<file path="config.mk">
export PLATFORM = ihp-sg13g2
export DESIGN_NAME = pe_weight_loader_flat
export DESIGN_NICKNAME = d
export VERILOG_FILES = /design/src/rtl/pe_weight_loader_if.sv /design/src/rtl/pe_weight_loader.sv /design/src/flat_wrapper.sv
export SDC_FILE = /design/constraint.sdc
export NUM_CORES = 1
export LEC_CHECK = 0
export ABC_AREA = 1
export BUFFER_PORTS_ARGS = -buffer_cell sg13g2_buf_2
export CORE_MARGIN = 25
export CORE_UTILIZATION = 53
export CTS_CLUSTER_SIZE = 4
export DETAILED_ROUTE_END_ITERATION = 8
export PLACE_DENSITY_LB_ADDON = 0.3
export SETUP_SLACK_MARGIN = 0.4
export SLEW_MARGIN = 20
export SYNTH_ARGS = -nofsm -noshare
export SYNTH_HDL_FRONTEND = slang
export SYNTH_SLANG_ARGS = --single-unit
</file>
<file path="constraint.sdc">
create_clock -name clk -period 1.1 [get_ports clk]
set_input_delay 0.11 -clock clk [delete_from_list [all_inputs] [get_ports clk]]
set_output_delay 0.11 -clock clk [all_outputs]
set_load 0.1 [all_outputs]
</file>
<file path="src/rtl/pe_weight_loader_if.sv">
// Weight stream handshake between the AXI weight path and the PE weight loader.
interface pe_weight_loader_if #(
    parameter int WEIGHT_BW = 8
);
    logic                        valid;
    logic                        ready;
    logic signed [WEIGHT_BW-1:0] data;

    modport master (output valid, output data, input ready);
    modport slave  (input valid, input data, output ready);
endinterface

</file>
<file path="src/rtl/pe_weight_loader.sv">
// Write-side driver of the PE weight-load bus: streams weights to consecutive PE addresses.
// Optional PE_WLOAD_CSUM_EN adds o_csum, the running sum of sign-extended accepted weights.
//
// state | meaning
// IDLE  | waiting for i_start, s_ready low
// LOAD  | accepting one weight per beat, writing it to the next PE address
// DRAIN | final write on the bus; o_done follows on return to IDLE
module pe_weight_loader #(
    parameter int WEIGHT_BW = 8,
    parameter int ADDR_BW   = 5,
    parameter int NUM_PE    = 9,
    parameter int BASE_ADDR = 0
) (
    input  logic                        clk,
    input  logic                        rst_n,
    input  logic                        i_start,
    input  logic [ADDR_BW:0]            i_num,
    input  logic                        i_abort,
    pe_weight_loader_if.slave           s,
    output logic                        o_w_en,
    output logic [ADDR_BW-1:0]          o_addr,
    output logic signed [WEIGHT_BW-1:0] o_w,
    output logic                        o_busy,
    output logic                        o_done
`ifdef PE_WLOAD_CSUM_EN
    ,
    output logic [WEIGHT_BW+ADDR_BW:0]  o_csum
`endif
);
    typedef enum logic [1:0] {IDLE, LOAD, DRAIN} state_t;

    localparam logic [ADDR_BW:0]   NUM_MAX = (ADDR_BW+1)'(NUM_PE);
    localparam logic [ADDR_BW:0]   REM_ONE = (ADDR_BW+1)'(1);
    localparam logic [ADDR_BW-1:0] BASE    = ADDR_BW'(BASE_ADDR);

    state_t             state;
    logic [ADDR_BW:0]   remain;
    logic [ADDR_BW-1:0] addr_next;
    logic [ADDR_BW:0]   num_clamp;
    logic               beat;

    always_comb begin
        num_clamp = (i_num > NUM_MAX) ? NUM_MAX : i_num;
        beat      = s.valid & s.ready;
    end

    // remain counts down the beats still owed; terminal count is 1 on the accepting beat
    always_ff @(posedge clk or negedge rst_n) begin
        if (!rst_n) begin
            state     <= IDLE;
            remain    <= '0;
            addr_next <= BASE;
            s.ready   <= 1'b0;
            o_w_en    <= 1'b0;
            o_addr    <= '0;
            o_w       <= '0;
            o_busy    <= 1'b0;
            o_done    <= 1'b0;
`ifdef PE_WLOAD_CSUM_EN
            o_csum    <= '0;
`endif
        end else begin
            o_w_en <= 1'b0;
            o_done <= 1'b0;
            case (state)
                IDLE: begin
                    if (i_start && !i_abort) begin
                        remain    <= num_clamp;
                        addr_next <= BASE;
`ifdef PE_WLOAD_CSUM_EN
                        o_csum    <= '0;
`endif
                        if (num_clamp == '0) begin
                            o_done <= 1'b1;
                        end else begin
                            state   <= LOAD;
                            s.ready <= 1'b1;
                            o_busy  <= 1'b1;
                        end
                    end
                end
                LOAD: begin
                    if (i_abort) begin
                        state   <= IDLE;
                        s.ready <= 1'b0;
                        o_busy  <= 1'b0;
                    end else if (beat) begin
                        o_w_en    <= 1'b1;
                        o_addr    <= addr_next;
                        o_w       <= s.data;
                        addr_next <= addr_next + 1'b1;
                        remain    <= remain - 1'b1;
`ifdef PE_WLOAD_CSUM_EN
                        o_csum    <= o_csum + {{(ADDR_BW+1){s.data[WEIGHT_BW-1]}}, s.data};
`endif
                        if (remain == REM_ONE) begin
                            state   <= DRAIN;
                            s.ready <= 1'b0;
                        end
                    end
                end
                DRAIN: begin
                    state  <= IDLE;
                    o_busy <= 1'b0;
                    o_done <= !i_abort;
                end
                default: begin
                    state   <= IDLE;
                    s.ready <= 1'b0;
                    o_busy  <= 1'b0;
                end
            endcase
        end
    end
endmodule

</file>
<file path="src/flat_wrapper.sv">
// flat-port wrapper written by rule: the top's interface ports become plain ports
module pe_weight_loader_flat 
#(
    parameter int WEIGHT_BW = 8,
    parameter int ADDR_BW   = 5,
    parameter int NUM_PE    = 9,
    parameter int BASE_ADDR = 0
)
  (clk, rst_n, i_start, i_num, i_abort, o_w_en, o_addr, o_w, o_busy, o_done, s_valid, s_data, s_ready);
  pe_weight_loader_if #(.WEIGHT_BW(WEIGHT_BW)) s_i ();
  input  logic clk;
  input  logic rst_n;
  input  logic i_start;
  input  logic [ADDR_BW:0] i_num;
  input  logic i_abort;
  output logic o_w_en;
  output logic [ADDR_BW-1:0] o_addr;
  output logic signed [WEIGHT_BW-1:0] o_w;
  output logic o_busy;
  output logic o_done;
  input wire logic [$bits(s_i.valid)-1:0] s_valid;
  input wire logic [$bits(s_i.data)-1:0] s_data;
  output wire logic [$bits(s_i.ready)-1:0] s_ready;
  assign s_i.valid = s_valid;
  assign s_i.data = s_data;
  assign s_ready = s_i.ready;
  pe_weight_loader #(.WEIGHT_BW(WEIGHT_BW), .ADDR_BW(ADDR_BW), .NUM_PE(NUM_PE), .BASE_ADDR(BASE_ADDR)) u_core (.clk(clk), .rst_n(rst_n), .i_start(i_start), .i_num(i_num), .i_abort(i_abort), .s(s_i), .o_w_en(o_w_en), .o_addr(o_addr), .o_w(o_w), .o_busy(o_busy), .o_done(o_done));
endmodule
</file>
; Word-level counts from Yosys, hierarchy flattened
; Cells that the tools add are included.
[classes]
n_addsub = 2
multipliers = 0
n_div = 0
order_cmp = 1
n_eq_ne = 10
n_shift = 0
n_mux = 29
bitwise_logic = 3
reduce_logical = 10
[ops]
columns = op, n
row1 = two-way mux 6 bit, 4
row2 = two-way mux 5 bit, 3
row3 = case mux 6 bit (2 select lines), 1
row4 = two-way mux 1 bit, 11
row5 = two-way mux 2 bit, 5
row6 = case mux 5 bit (2 select lines), 1
row7 = AND reduction 4 bit, 2
row8 = == test 6 x 1 -> 1 bit (second input constant), 1
row9 = > comparator 6 x 4 -> 1 bit (second input constant), 1
row10 = logical NOT 6 bit, 1
row11 = != test 2 bit (second input constant), 3
row12 = != test 3 x 2 -> 1 bit (second input constant), 2
row13 = AND reduction 3 bit, 2
row14 = subtractor 6 x 1 -> 6 bit (second input constant), 1
row15 = adder 5 x 1 -> 5 bit (second input constant), 1
row16 = AND reduction 5 bit, 1
row17 = != test 2 x 1 -> 1 bit (second input constant), 2
row18 = case mux 1 bit (2 select lines), 2
row19 = case mux 2 bit (2 select lines), 1
row20 = case mux 1 bit (3 select lines), 1
row21 = == test 2 x 1 -> 1 bit (second input constant), 1
row22 = == test 2 bit (second input constant), 1
row23 = logical NOT 2 bit, 1
row24 = NOT 1 bit, 2
row25 = 4 further kinds, 4
[totals]
register_bits = 30
latch_bits = 0
ramBits = 0
romBits = 0
in_bits = 19
output_inout_bits = 17
mem_count = 0

; Depth between registers and ports, before layout
; Gate-level depths: netlist of the first run.
[depth]
word_depth = 6
mapped_depth = 9

; Worst setup path after synthesis of the first run
; OpenSTA, ideal clock, no wires.
[synth_timing]
path_type = reg2reg
from = register u_core.s.ready (netlist name)
to = register u_core.remain[1]
setup_time_ns = 0.123
arrival_ns = 1.033
required_time_ns = 0.977
path_slack_ns = -0.056
stages_incl_launch_ff = 7
path_buffers = 1
path_cell_list = dfrbpq_1 nand2_1 nand2b_2 buf_8 o21ai_1 nand2b_1 o21ai_1
[synth_between]
elab_chain_len = 3
[synth_lines]
columns = item, line
row1 = AND 1 bit, pe_weight_loader.sv:44  ; beat = s.valid & s.ready;
row2 = != test 2 x 1 -> 1 bit (no line), n/a
row3 = AND reduction 4 bit (no line), n/a
row4 = to (signal assigned), pe_weight_loader.sv:68  ; remain <= num_clamp;
row5 = to (signal assigned), pe_weight_loader.sv:92  ; remain <= remain - 1'b1;
row6 = to (decl), pe_weight_loader.sv:37  ; logic [ADDR_BW:0] remain;
; Every way passes these cells.
; A chain may end at the register's enable or synchronous reset.

; Worst setup path in the final report of the first run
[layout_timing]
from = register u_core.state[1]
to = register u_core.o_addr[4]
[layout_between]
elab_chain_len = 2
[layout_lines]
columns = item, line
row1 = from (decl), pe_weight_loader.sv:36  ; state_t state;
row2 = from (signal assigned), pe_weight_loader.sv:50  ; state <= IDLE;
row3 = from (signal assigned), pe_weight_loader.sv:76  ; state <= LOAD;
row4 = from (signal assigned), pe_weight_loader.sv:84  ; state <= IDLE;
row5 = == test 2 x 1 -> 1 bit, pe_weight_loader.sv:65  ; case (state)
row6 = AND reduction 3 bit (no line), n/a
row7 = to (signal assigned), pe_weight_loader.sv:89  ; o_addr <= addr_next;
row8 = to (decl), pe_weight_loader.sv:21  ; output logic [ADDR_BW-1:0] o_addr,
; Every way passes these cells.

==> results.toml, run 1 <==
[sta]
setup_tns_ps = 0
drv_fanout = 0
clock-skew-final_ps = 18.76
slew_violations = 0
setup_viol = 0
clock.fmax_ghz = 0.9614
tightestPinTransition_ps = 263.0
hold_viol_final = 0
fin_hold_ws_ps = 34.44
period_share_pct = 94.56
grt_setup_unrepaired = "yes"
fin_crit_ps = 1040
relSlewSlack_pct = 89.51

[synth]
synthTopCellsByArea = "dfrbpq_1 (58%), mux2_1 (6.4%), nand2_1 (6.0%)"
yosysTopAreaCell = "dfrbpq_1"
ys_seq_area_share_pct = 57.74
syn_area_um2 = 2546
synthesis.nets = 165
post_synth_num_cell_types = 23
yosys.area.top_type_share_pct = 57.74
syn_inst = 146
avgSynthCellArea_um2 = 17.44
yosys_warnings = 1
ys_ff_latch = 30

[route]
routed.top_layer = "Metal5"
metal2Wirelength_mm = 4.240
viasPerCell = 6.762
post-route-drc-count = 0
wl_metal3_mm = 2.985
first_pass_iters = 4
route.vias.total = 1589
wl_metal4_mm = 1.352
dr.first_iter.drc_count = 221
wire_per_inst_um = 36.63
ant_nets = 0
finalWirelength_mm = 8.609

[floorplan]
rows = 17
die_w_um = 119.3
top_level_ports = 36
coreArea_um2 = 4411
die_height_um = 119.3
nWellTaps = 0
initial_core_util_pct = 57.71
die_area_um2 = 14230

[setup_path]
cp_data_required_time_ps = 1180
criticalPathCategory = "register to register"
cp_data_arrival_time_ps = 1120
r2r_end = "u_core.o_addr[4]$_DFFE_PN0P_"
r2r_start = "u_core.state[1]$_DFFE_PN0P_"
cp_max_fo = 4
reg2regPathDepth = 8
timing.reg2reg.setup_slack_ps = 60
cp-end-kind = "register"
start_kind = "register"

[global_route]
overflow = 0
grt_first_pass_wirelength_mm = 9.036
grt_pass1_vias = 1270
antenna_found_initial = 0
grt_use_total_pct = 6.030
grt_max_degree = 9

[cells_and_area]
fill_cells = 90
diodes = 0
regArea_um2 = 1513
final_cell_mix = "buf_1 (38), buf_2 (27), dfrbpq_2 (24)"
nets = 249
multi_input_area_um2 = 1007
final_common_cell = "buf_1"
drive_gt1_share_pct = 48.94
utilization_pct = 91.03
area_growth_syn_to_layout_pct = 57.73

[placed_design]
dpl.hpwl_mm = 3.788
port_buffers = 35
gp_congestion = 0.5251

[worst_hold_path]
holdPathStages = 2
worstHoldEndpoint = "u_core.state[1]$_DFFE_PN0P_"
min_path_type = "input pin to register"
holdCritStartpoint = "i_abort"

[pwr]
peakVddDrop_uv = 16960
finalPower_w = 0.005974
leakage_nw = 79.02
cellPowerDensity_nw_per_um2 = 1488

[clock_network]
cts_buffers = 9
cts_buffer_depth = 2
path_clk_slew_ps = 70
htree_levels = 3
cts_tree = "built"
root_buffer = "buf_2"
clk_latency_ps = 250
cts_sinks = 30

[status]
outcome = "finished clean"

[run]
cap_violations = 0
where the power goes:
part	total (W)	internal, W	switching (W)
clock network	0.000516	0.000217	0.000299
registers	0.00243	0.00211	0.000322
logic	0.00303	0.00136	0.00167
total	0.00597	0.00369	0.00229
timing repair:
item	CTS	global route
hold buffers	0	0
endpoints found under the setup margin	47	47
pin swaps	11	6
resized for setup	70	44
cloned	0	0
setup buffers	9	22
flip-flops by register name, summed over array words and instances, names as in the netlist:
register,cells
u_core.o_w,8
u_core.remain,6
u_core.addr_next,5
u_core.o_addr,5
u_core.state,2
u_core.o_busy,1
u_core.o_done,1
u_core.o_w_en,1
u_core.s.ready,1
through the flow:
step           instances  setup WS (ps)  instance area (um^2)
3_5_place_dp         188          32.39                  2883
4_1_cts              213          182.0                  3500
2_1_floorplan        146          136.5                  2558
3_3_place_gp         188          144.8                  2883
5_1_grt              235          21.99                  4015
6_report             235          59.88                  4015
critical path, cell delays in order, from the launching register on:
cell and delay, ps:
dfrbpq_2 230, inv_4 30, nand2_2 50, nor2_2 80, nand2b_2 80, buf_4 100, buf_8 90, buf_8 80
o21ai_1 130
cell type report:
cell class / count / area share, %
Multi-Input combinational cell: 92 / 25.08
Clock inverter: 2 / 0.2711
Timing Repair Buffer: 76 / 30.46
Sequential cell: 30 / 37.69
Clock buffer: 14 / 2.937
Inverter: 21 / 3.570
cells by family (layout without fill, tap and decap cells):
logic type	after synthesis	count (layout)	synth area share, %
mux	9	9	6.415
compound gates	25	25	9.192
xor+xnor	2	2	1.140
flops	30	30	57.74
simple gates	56	56	17.96
buf+inv	24	113	7.555
how the worst max path moves through the flow:
stage / from / depth (start not counted) / slack, ps / endpoint
after floorplan: u_core.s.ready$_DFFE_PN0P_ / 6 / 140 / u_core.remain[1]$_DFFE_PN0P_
after global placement: u_core.state[1]$_DFFE_PN0P_ / 8 / 140 / u_core.addr_next[2]$_DFFE_PN0P_
after detailed placement: u_core.state[1]$_DFFE_PN0P_ / 9 / 30 / u_core.remain[5]$_DFFE_PN0P_
after CTS: u_core.state[1]$_DFFE_PN0P_ / 8 / 180 / u_core.addr_next[2]$_DFFE_PN0P_
after global routing: u_core.state[1]$_DFFE_PN0P_ / 8 / 20 / u_core.o_addr[4]$_DFFE_PN0P_
final: u_core.state[1]$_DFFE_PN0P_ / 8 / 60 / u_core.o_addr[4]$_DFFE_PN0P_
routing by layer:
metal / vias up / track usage [%]
Metal1: 667 / -
Metal2: 757 / 17.00
Metal3: 162 / 8.028
Metal4: 3 / 0.1984
Metal5: - / 0
cell usage after synthesis:
cell type and number:
a21o_1 1, a21oi_1 9, a22oi_1 2, and2_1 1
and3_1 1, buf_8 3, dfrbpq_1 30, inv_1 19
inv_2 1, inv_4 1, mux2_1 9, nand2_1 21
nand2_2 1, nand2b_1 4, nand2b_2 1, nand3_1 5
nor2_1 15, nor2_2 1, nor2b_1 2, nor3_1 3
nor4_1 1, o21ai_1 13, xnor2_1 2
(Power assumes the default switching activity.)
==> run 2: changes to the inputs <==
Settings changed: CTS_BUF_LIST set to sg13g2_buf_16, HOLD_SLACK_MARGIN set to 0.02.
==> run 2 against run 1 <==
Effect of this change:
- register-to-register slack better by 60 ps
- first-iteration DRC count up 2.7%
- routed wire length down 23%
- maximum frequency up 6.1%
- critical endpoint is now u_core.o_w[4]$_DFFE_PN0P_
- sequential cell count unchanged
- setup slack better by 60 ps
- sequential share of layout area up 1.1 points
- core utilization down 4.5 points
- clock-buffer cell count down 5
- critical path type unchanged
- sequential power down 6%
- via count down 12%
==> results.toml, run 2 (synthesis gave the netlist of run 1 again) <==
[setup_path]
cp_data_arrival_time_ps = 1010
cp_data_required_time_ps = 1130
criticalPathCategory = "register to register"
cp_max_fo = 7
start_kind = "register"
timing.reg2reg.setup_slack_ps = 120
cp-end-kind = "register"

[clock_network]
root_buffer = "buf_16"
path_clk_slew_ps = 20
cts_buffer_depth = 2
clk_latency_ps = 160
cts_tree = "built"
cts_sinks = 30
holdBufCountCts = 0
cts_buffers = 9
htree_levels = 3

[status]
outcome = "finished clean"

[route]
viasPerCell = 6.219
route.vias.total = 1393
wire_per_inst_um = 29.45
first_pass_iters = 4
finalWirelength_mm = 6.597
dr.first_iter.drc_count = 227
ant_nets = 0
post-route-drc-count = 0

[global_route]
grt_pass1_vias = 1243
antenna_found_initial = 0
grt_use_total_pct = 5.807
grt_max_degree = 9
overflow = 0
grt_first_pass_wirelength_mm = 8.589

[floorplan]
top_level_ports = 36
rows = 17
initial_core_util_pct = 57.71
die_height_um = 119.3
nWellTaps = 0
coreArea_um2 = 4411
die_w_um = 119.3
die_area_um2 = 14230

[placed_design]
port_buffers = 35
gp_congestion = 0.5251
dpl.hpwl_mm = 3.788
dp_cells = 188

[cells_and_area]
nets = 238
regMostFlops = "u_core.o_w"
area_growth_syn_to_layout_pct = 49.96
final_cell_mix = "buf_2 (29), dfrbpq_1 (24), inv_1 (20)"
diodes = 0
final_common_cell = "buf_2"
largest_register_ffs = 8
top_regs = "u_core.o_w (8), u_core.remain (6)"
stdcell_count = 224
utilization_pct = 86.55
drive_gt1_share_pct = 44.64

[sta]
grt_setup_unrepaired = "yes"
period_share_pct = 89.08
setup_viol = 0
clock-skew-final_ps = 6.117
setup_tns_ps = 0
clock.fmax_ghz = 1.021
slew_violations = 0
drv_fanout = 0
fin_crit_ps = 979.9
relSlewSlack_pct = 90.01
hold_viol_final = 0
tightestPinTransition_ps = 250.5

[pwr]
peakVddDrop_uv = 9282
finalPower_w = 0.006158
cellPowerDensity_nw_per_um2 = 1613
leakage_nw = 83.97

[run]
cap_violations = 0

[worst_hold_path]
min_path_type = "input pin to register"
## run 2: area by class of cell
class,count,area (um^2)
clock buffers,9,408.2
repair buffers,65,733.0
fillers,114,593.3
clock inverters,7,38.10
inverters,21,143.3
multi-input cells,92,1014
flip-flops and latches,30,1481
## run 2: metal layers
layer | track usage (%) | routed length [um] | up-vias
Metal5 | 0 | 0 | -
Metal3 | 8.003 | 2319 | 107
Metal2 | 15.77 | 3539 | 636
Metal4 | 0.4299 | 737 | 0
Metal1 | - | - | 650
## run 2: timing repair
| action | 4_1_cts | 5_1_grt |
|---|---|---|
| hold endpoints to repair | 0 | 0 |
| resized for setup | 38 | 27 |
| pin swaps | 10 | 12 |
| setup buffers | 12 | 8 |
| setup endpoints to repair | 31 | 39 |
## run 2: worst max-delay path: stages (launching register included)
cell      delay [ps]
dfrbpq_2         200
inv_4             30
nand2_2           50
nor2_2            70
nand2b_2          80
buf_2            100
buf_8             90
buf_16            80
mux2_1           140
## run 2: stage by stage
stage	area, um^2	worst slack, ps	hold WS (ps)
after floorplan	2558	136.5	170.7
after global placement	2883	144.8	274.4
after detailed placement	2883	32.39	280.3
after CTS	3614	202.5	108.3
after global routing	3818	57.34	112.4
final	3818	120.1	125.5
## run 2: report_power, final
group          switching [W]  internal, W
clock               0.000431      0.00120
sequential          0.000209      0.00207
combinational        0.00152     0.000726
total                0.00216      0.00400
## run 2: path summary, 6_finish.rpt
kind / start / end / cells after the start
max in group asynchronous: rst_n / u_core.s.ready$_DFFE_PN0P_ / 2
hold reg to reg: u_core.o_addr[4]$_DFFE_PN0P_ / u_core.o_addr[4]$_DFFE_PN0P_ / 2
min in group asynchronous: rst_n / u_core.o_w[6]$_DFFE_PN0P_ / 1
setup / recovery: u_core.state[1]$_DFFE_PN0P_ / u_core.o_w[4]$_DFFE_PN0P_ / 8
setup reg to reg: u_core.state[1]$_DFFE_PN0P_ / u_core.o_w[4]$_DFFE_PN0P_ / 8
hold / removal: i_abort / u_core.state[1]$_DFFE_PN0P_ / 2
==> run 3: changes to the inputs <==
Settings changed: CORE_MARGIN 25 to not set.
==> run 3 against run 2 <==
Effect of this change:
- first-iteration DRC count is 38% lower
- sequential share of layout area is 1.1 points lower
- hold slack worse by 5.4 ps
==> results.toml, run 3 (synthesis gave the netlist of run 1 again) <==
[cells_and_area]
largest_register_ffs = 8
nets = 244
top_regs = "u_core.o_w (8), u_core.remain (6)"
final_common_cell = "buf_2"
drive_gt1_share_pct = 43.48
diodes = 0
area_growth_syn_to_layout_pct = 54.45
stdcell_count = 230
regMostFlops = "u_core.o_w"
fin_area_um2 = 3932
final_cell_mix = "buf_2 (28), buf_1 (24), dfrbpq_1 (24)"

[route]
dr.first_iter.drc_count = 141
finalWirelength_mm = 6.846
route.vias.total = 1429
post-route-drc-count = 0
ant_nets = 0
viasPerCell = 6.213
wire_per_inst_um = 29.77
first_pass_iters = 4

[pwr]
leakage_nw = 77.21
peakVddDrop_uv = 12790
cellPowerDensity_nw_per_um2 = 1580

[sta]
period_share_pct = 90.22
fin_crit_ps = 992.4
hold_viol_final = 0
tightestPinTransition_ps = 223.3
fin_hold_ws_ps = 120.2
setup_viol = 0
fin_ws_ps = 107.6
setup_tns_ps = 0
relSlewSlack_pct = 91.09
clock.fmax_ghz = 1.008
drv_fanout = 0
slew_violations = 0
grt_setup_unrepaired = "yes"
clock-skew-final_ps = 8.160

[clock_network]
root_buffer = "buf_16"
cts_tree = "built"
cts_buffer_depth = 2
cts_sinks = 30
holdBufCountCts = 0
path_clk_slew_ps = 20
clk_latency_ps = 160
htree_levels = 3
cts_buffers = 9

[floorplan]
top_level_ports = 36
nWellTaps = 0
initial_core_util_pct = 57.71
die_height_um = 104.3
rows = 17
die_w_um = 104.3
die_area_um2 = 10880
coreArea_um2 = 4411

[global_route]
grt_first_pass_wirelength_mm = 8.150
grt_pass1_vias = 1201
antenna_found_initial = 0
grt_max_degree = 9
overflow = 0
grt_use_total_pct = 7.263

[setup_path]
crit_chain = "buf_1, nor2_2, nand2_2, nand2_2, buf_8, nand3_1, o21ai_1"
criticalPathCategory = "register to register"
cp-end-kind = "register"
cp_data_arrival_time_ps = 1010
slowest_stage = "dfrbpq_2"
start_kind = "register"
cp.buffers_inverters = 2
crit_path_max_incr_delay_ps = 200
path_delay_family = "simple AND/OR/NAND/NOR gates"
cp_max_fo = 4
cp_data_required_time_ps = 1120
crit_top_cell = "nand2_2"

[placed_design]
dp_cells = 191
gp_congestion = 0.4515
placed_area_um2 = 2910
pre_cts_ws_ps = 73.80
dpl.hpwl_mm = 3.780
port_buffers = 35

[status]
outcome = "finished clean"

[worst_hold_path]
min_path_type = "input pin to register"

[run]
cap_violations = 0
[run 3: cell types whose count changed in the layout (fill, tap and decap cells not counted), moves of 2 or more]
cell and change:
nand2_1 +2, a21oi_2 +2, buf_16 +2, nand2_2 -2, buf_1 +5, a21oi_1 -2
[run 3: report_power, final]
group          total, W  switching (W)  internal [W]
clock           0.00163       0.000427       0.00120
combinational   0.00230        0.00155      0.000751
sequential      0.00228       0.000208       0.00207
total           0.00621        0.00218       0.00403
[run 3: worst reg2reg max path, stage by stage, from the launching register on]
cell      delay [ps]
dfrbpq_2         200
buf_1             80
nor2_2           110
nand2_2          110
nand2_2           90
buf_8            100
nand3_1          100
o21ai_1           80
[run 3: timing repair]
action,in CTS,in global routing
gates resized for setup,38,28
setup buffers,10,13
setup endpoints to repair,32,37
pin swaps,6,5
[run 3: final timing paths]
path / depth (start not counted) / start / slack [ps] / to
setup / recovery: 7 / u_core.state[1]$_DFFE_PN0P_ / 110 / u_core.addr_next[4]$_DFFE_PN0P_
hold / removal: 2 / i_abort / 120 / u_core.state[1]$_DFFE_PN0P_
setup reg to reg: 7 / u_core.state[1]$_DFFE_PN0P_ / 110 / u_core.addr_next[4]$_DFFE_PN0P_
hold reg to reg: 2 / u_core.o_addr[2]$_DFFE_PN0P_ / 300 / u_core.o_addr[2]$_DFFE_PN0P_
max in group asynchronous: 2 / rst_n / 650 / u_core.o_w[0]$_DFFE_PN0P_
min in group asynchronous: 1 / rst_n / 180 / u_core.o_w_en$_DFF_PN0_
[run 3: cell type report]
type / instances / area (um^2)
clock inverters: 7 / 38.10
flip-flops and latches: 30 / 1481
fillers: 116 / 479.0
inverters: 21 / 134.3
clock buffers: 9 / 408.2
repair buffers: 71 / 860.0
multi-input cells: 92 / 1011
[run 3: metal layers]
layer / part of all wire [%] / track usage, % / wire length [um] / up-vias
Metal5: 0.10 / 0 / 7 / -
Metal4: 10 / 0 / 714 / 2
Metal3: 34 / 8.981 / 2357 / 111
Metal2: 55 / 21.78 / 3767 / 655
Metal1: - / - / - / 661
[run 3: stage by stage]
step | util, % | power (W)
global placement | 65.98 | 0.003966
CTS | 82.35 | 0.005877
floorplan | - | 0.003622
global route | 89.14 | 0.006402
finish | 89.14 | 0.006211
detailed placement | 65.98 | 0.004033
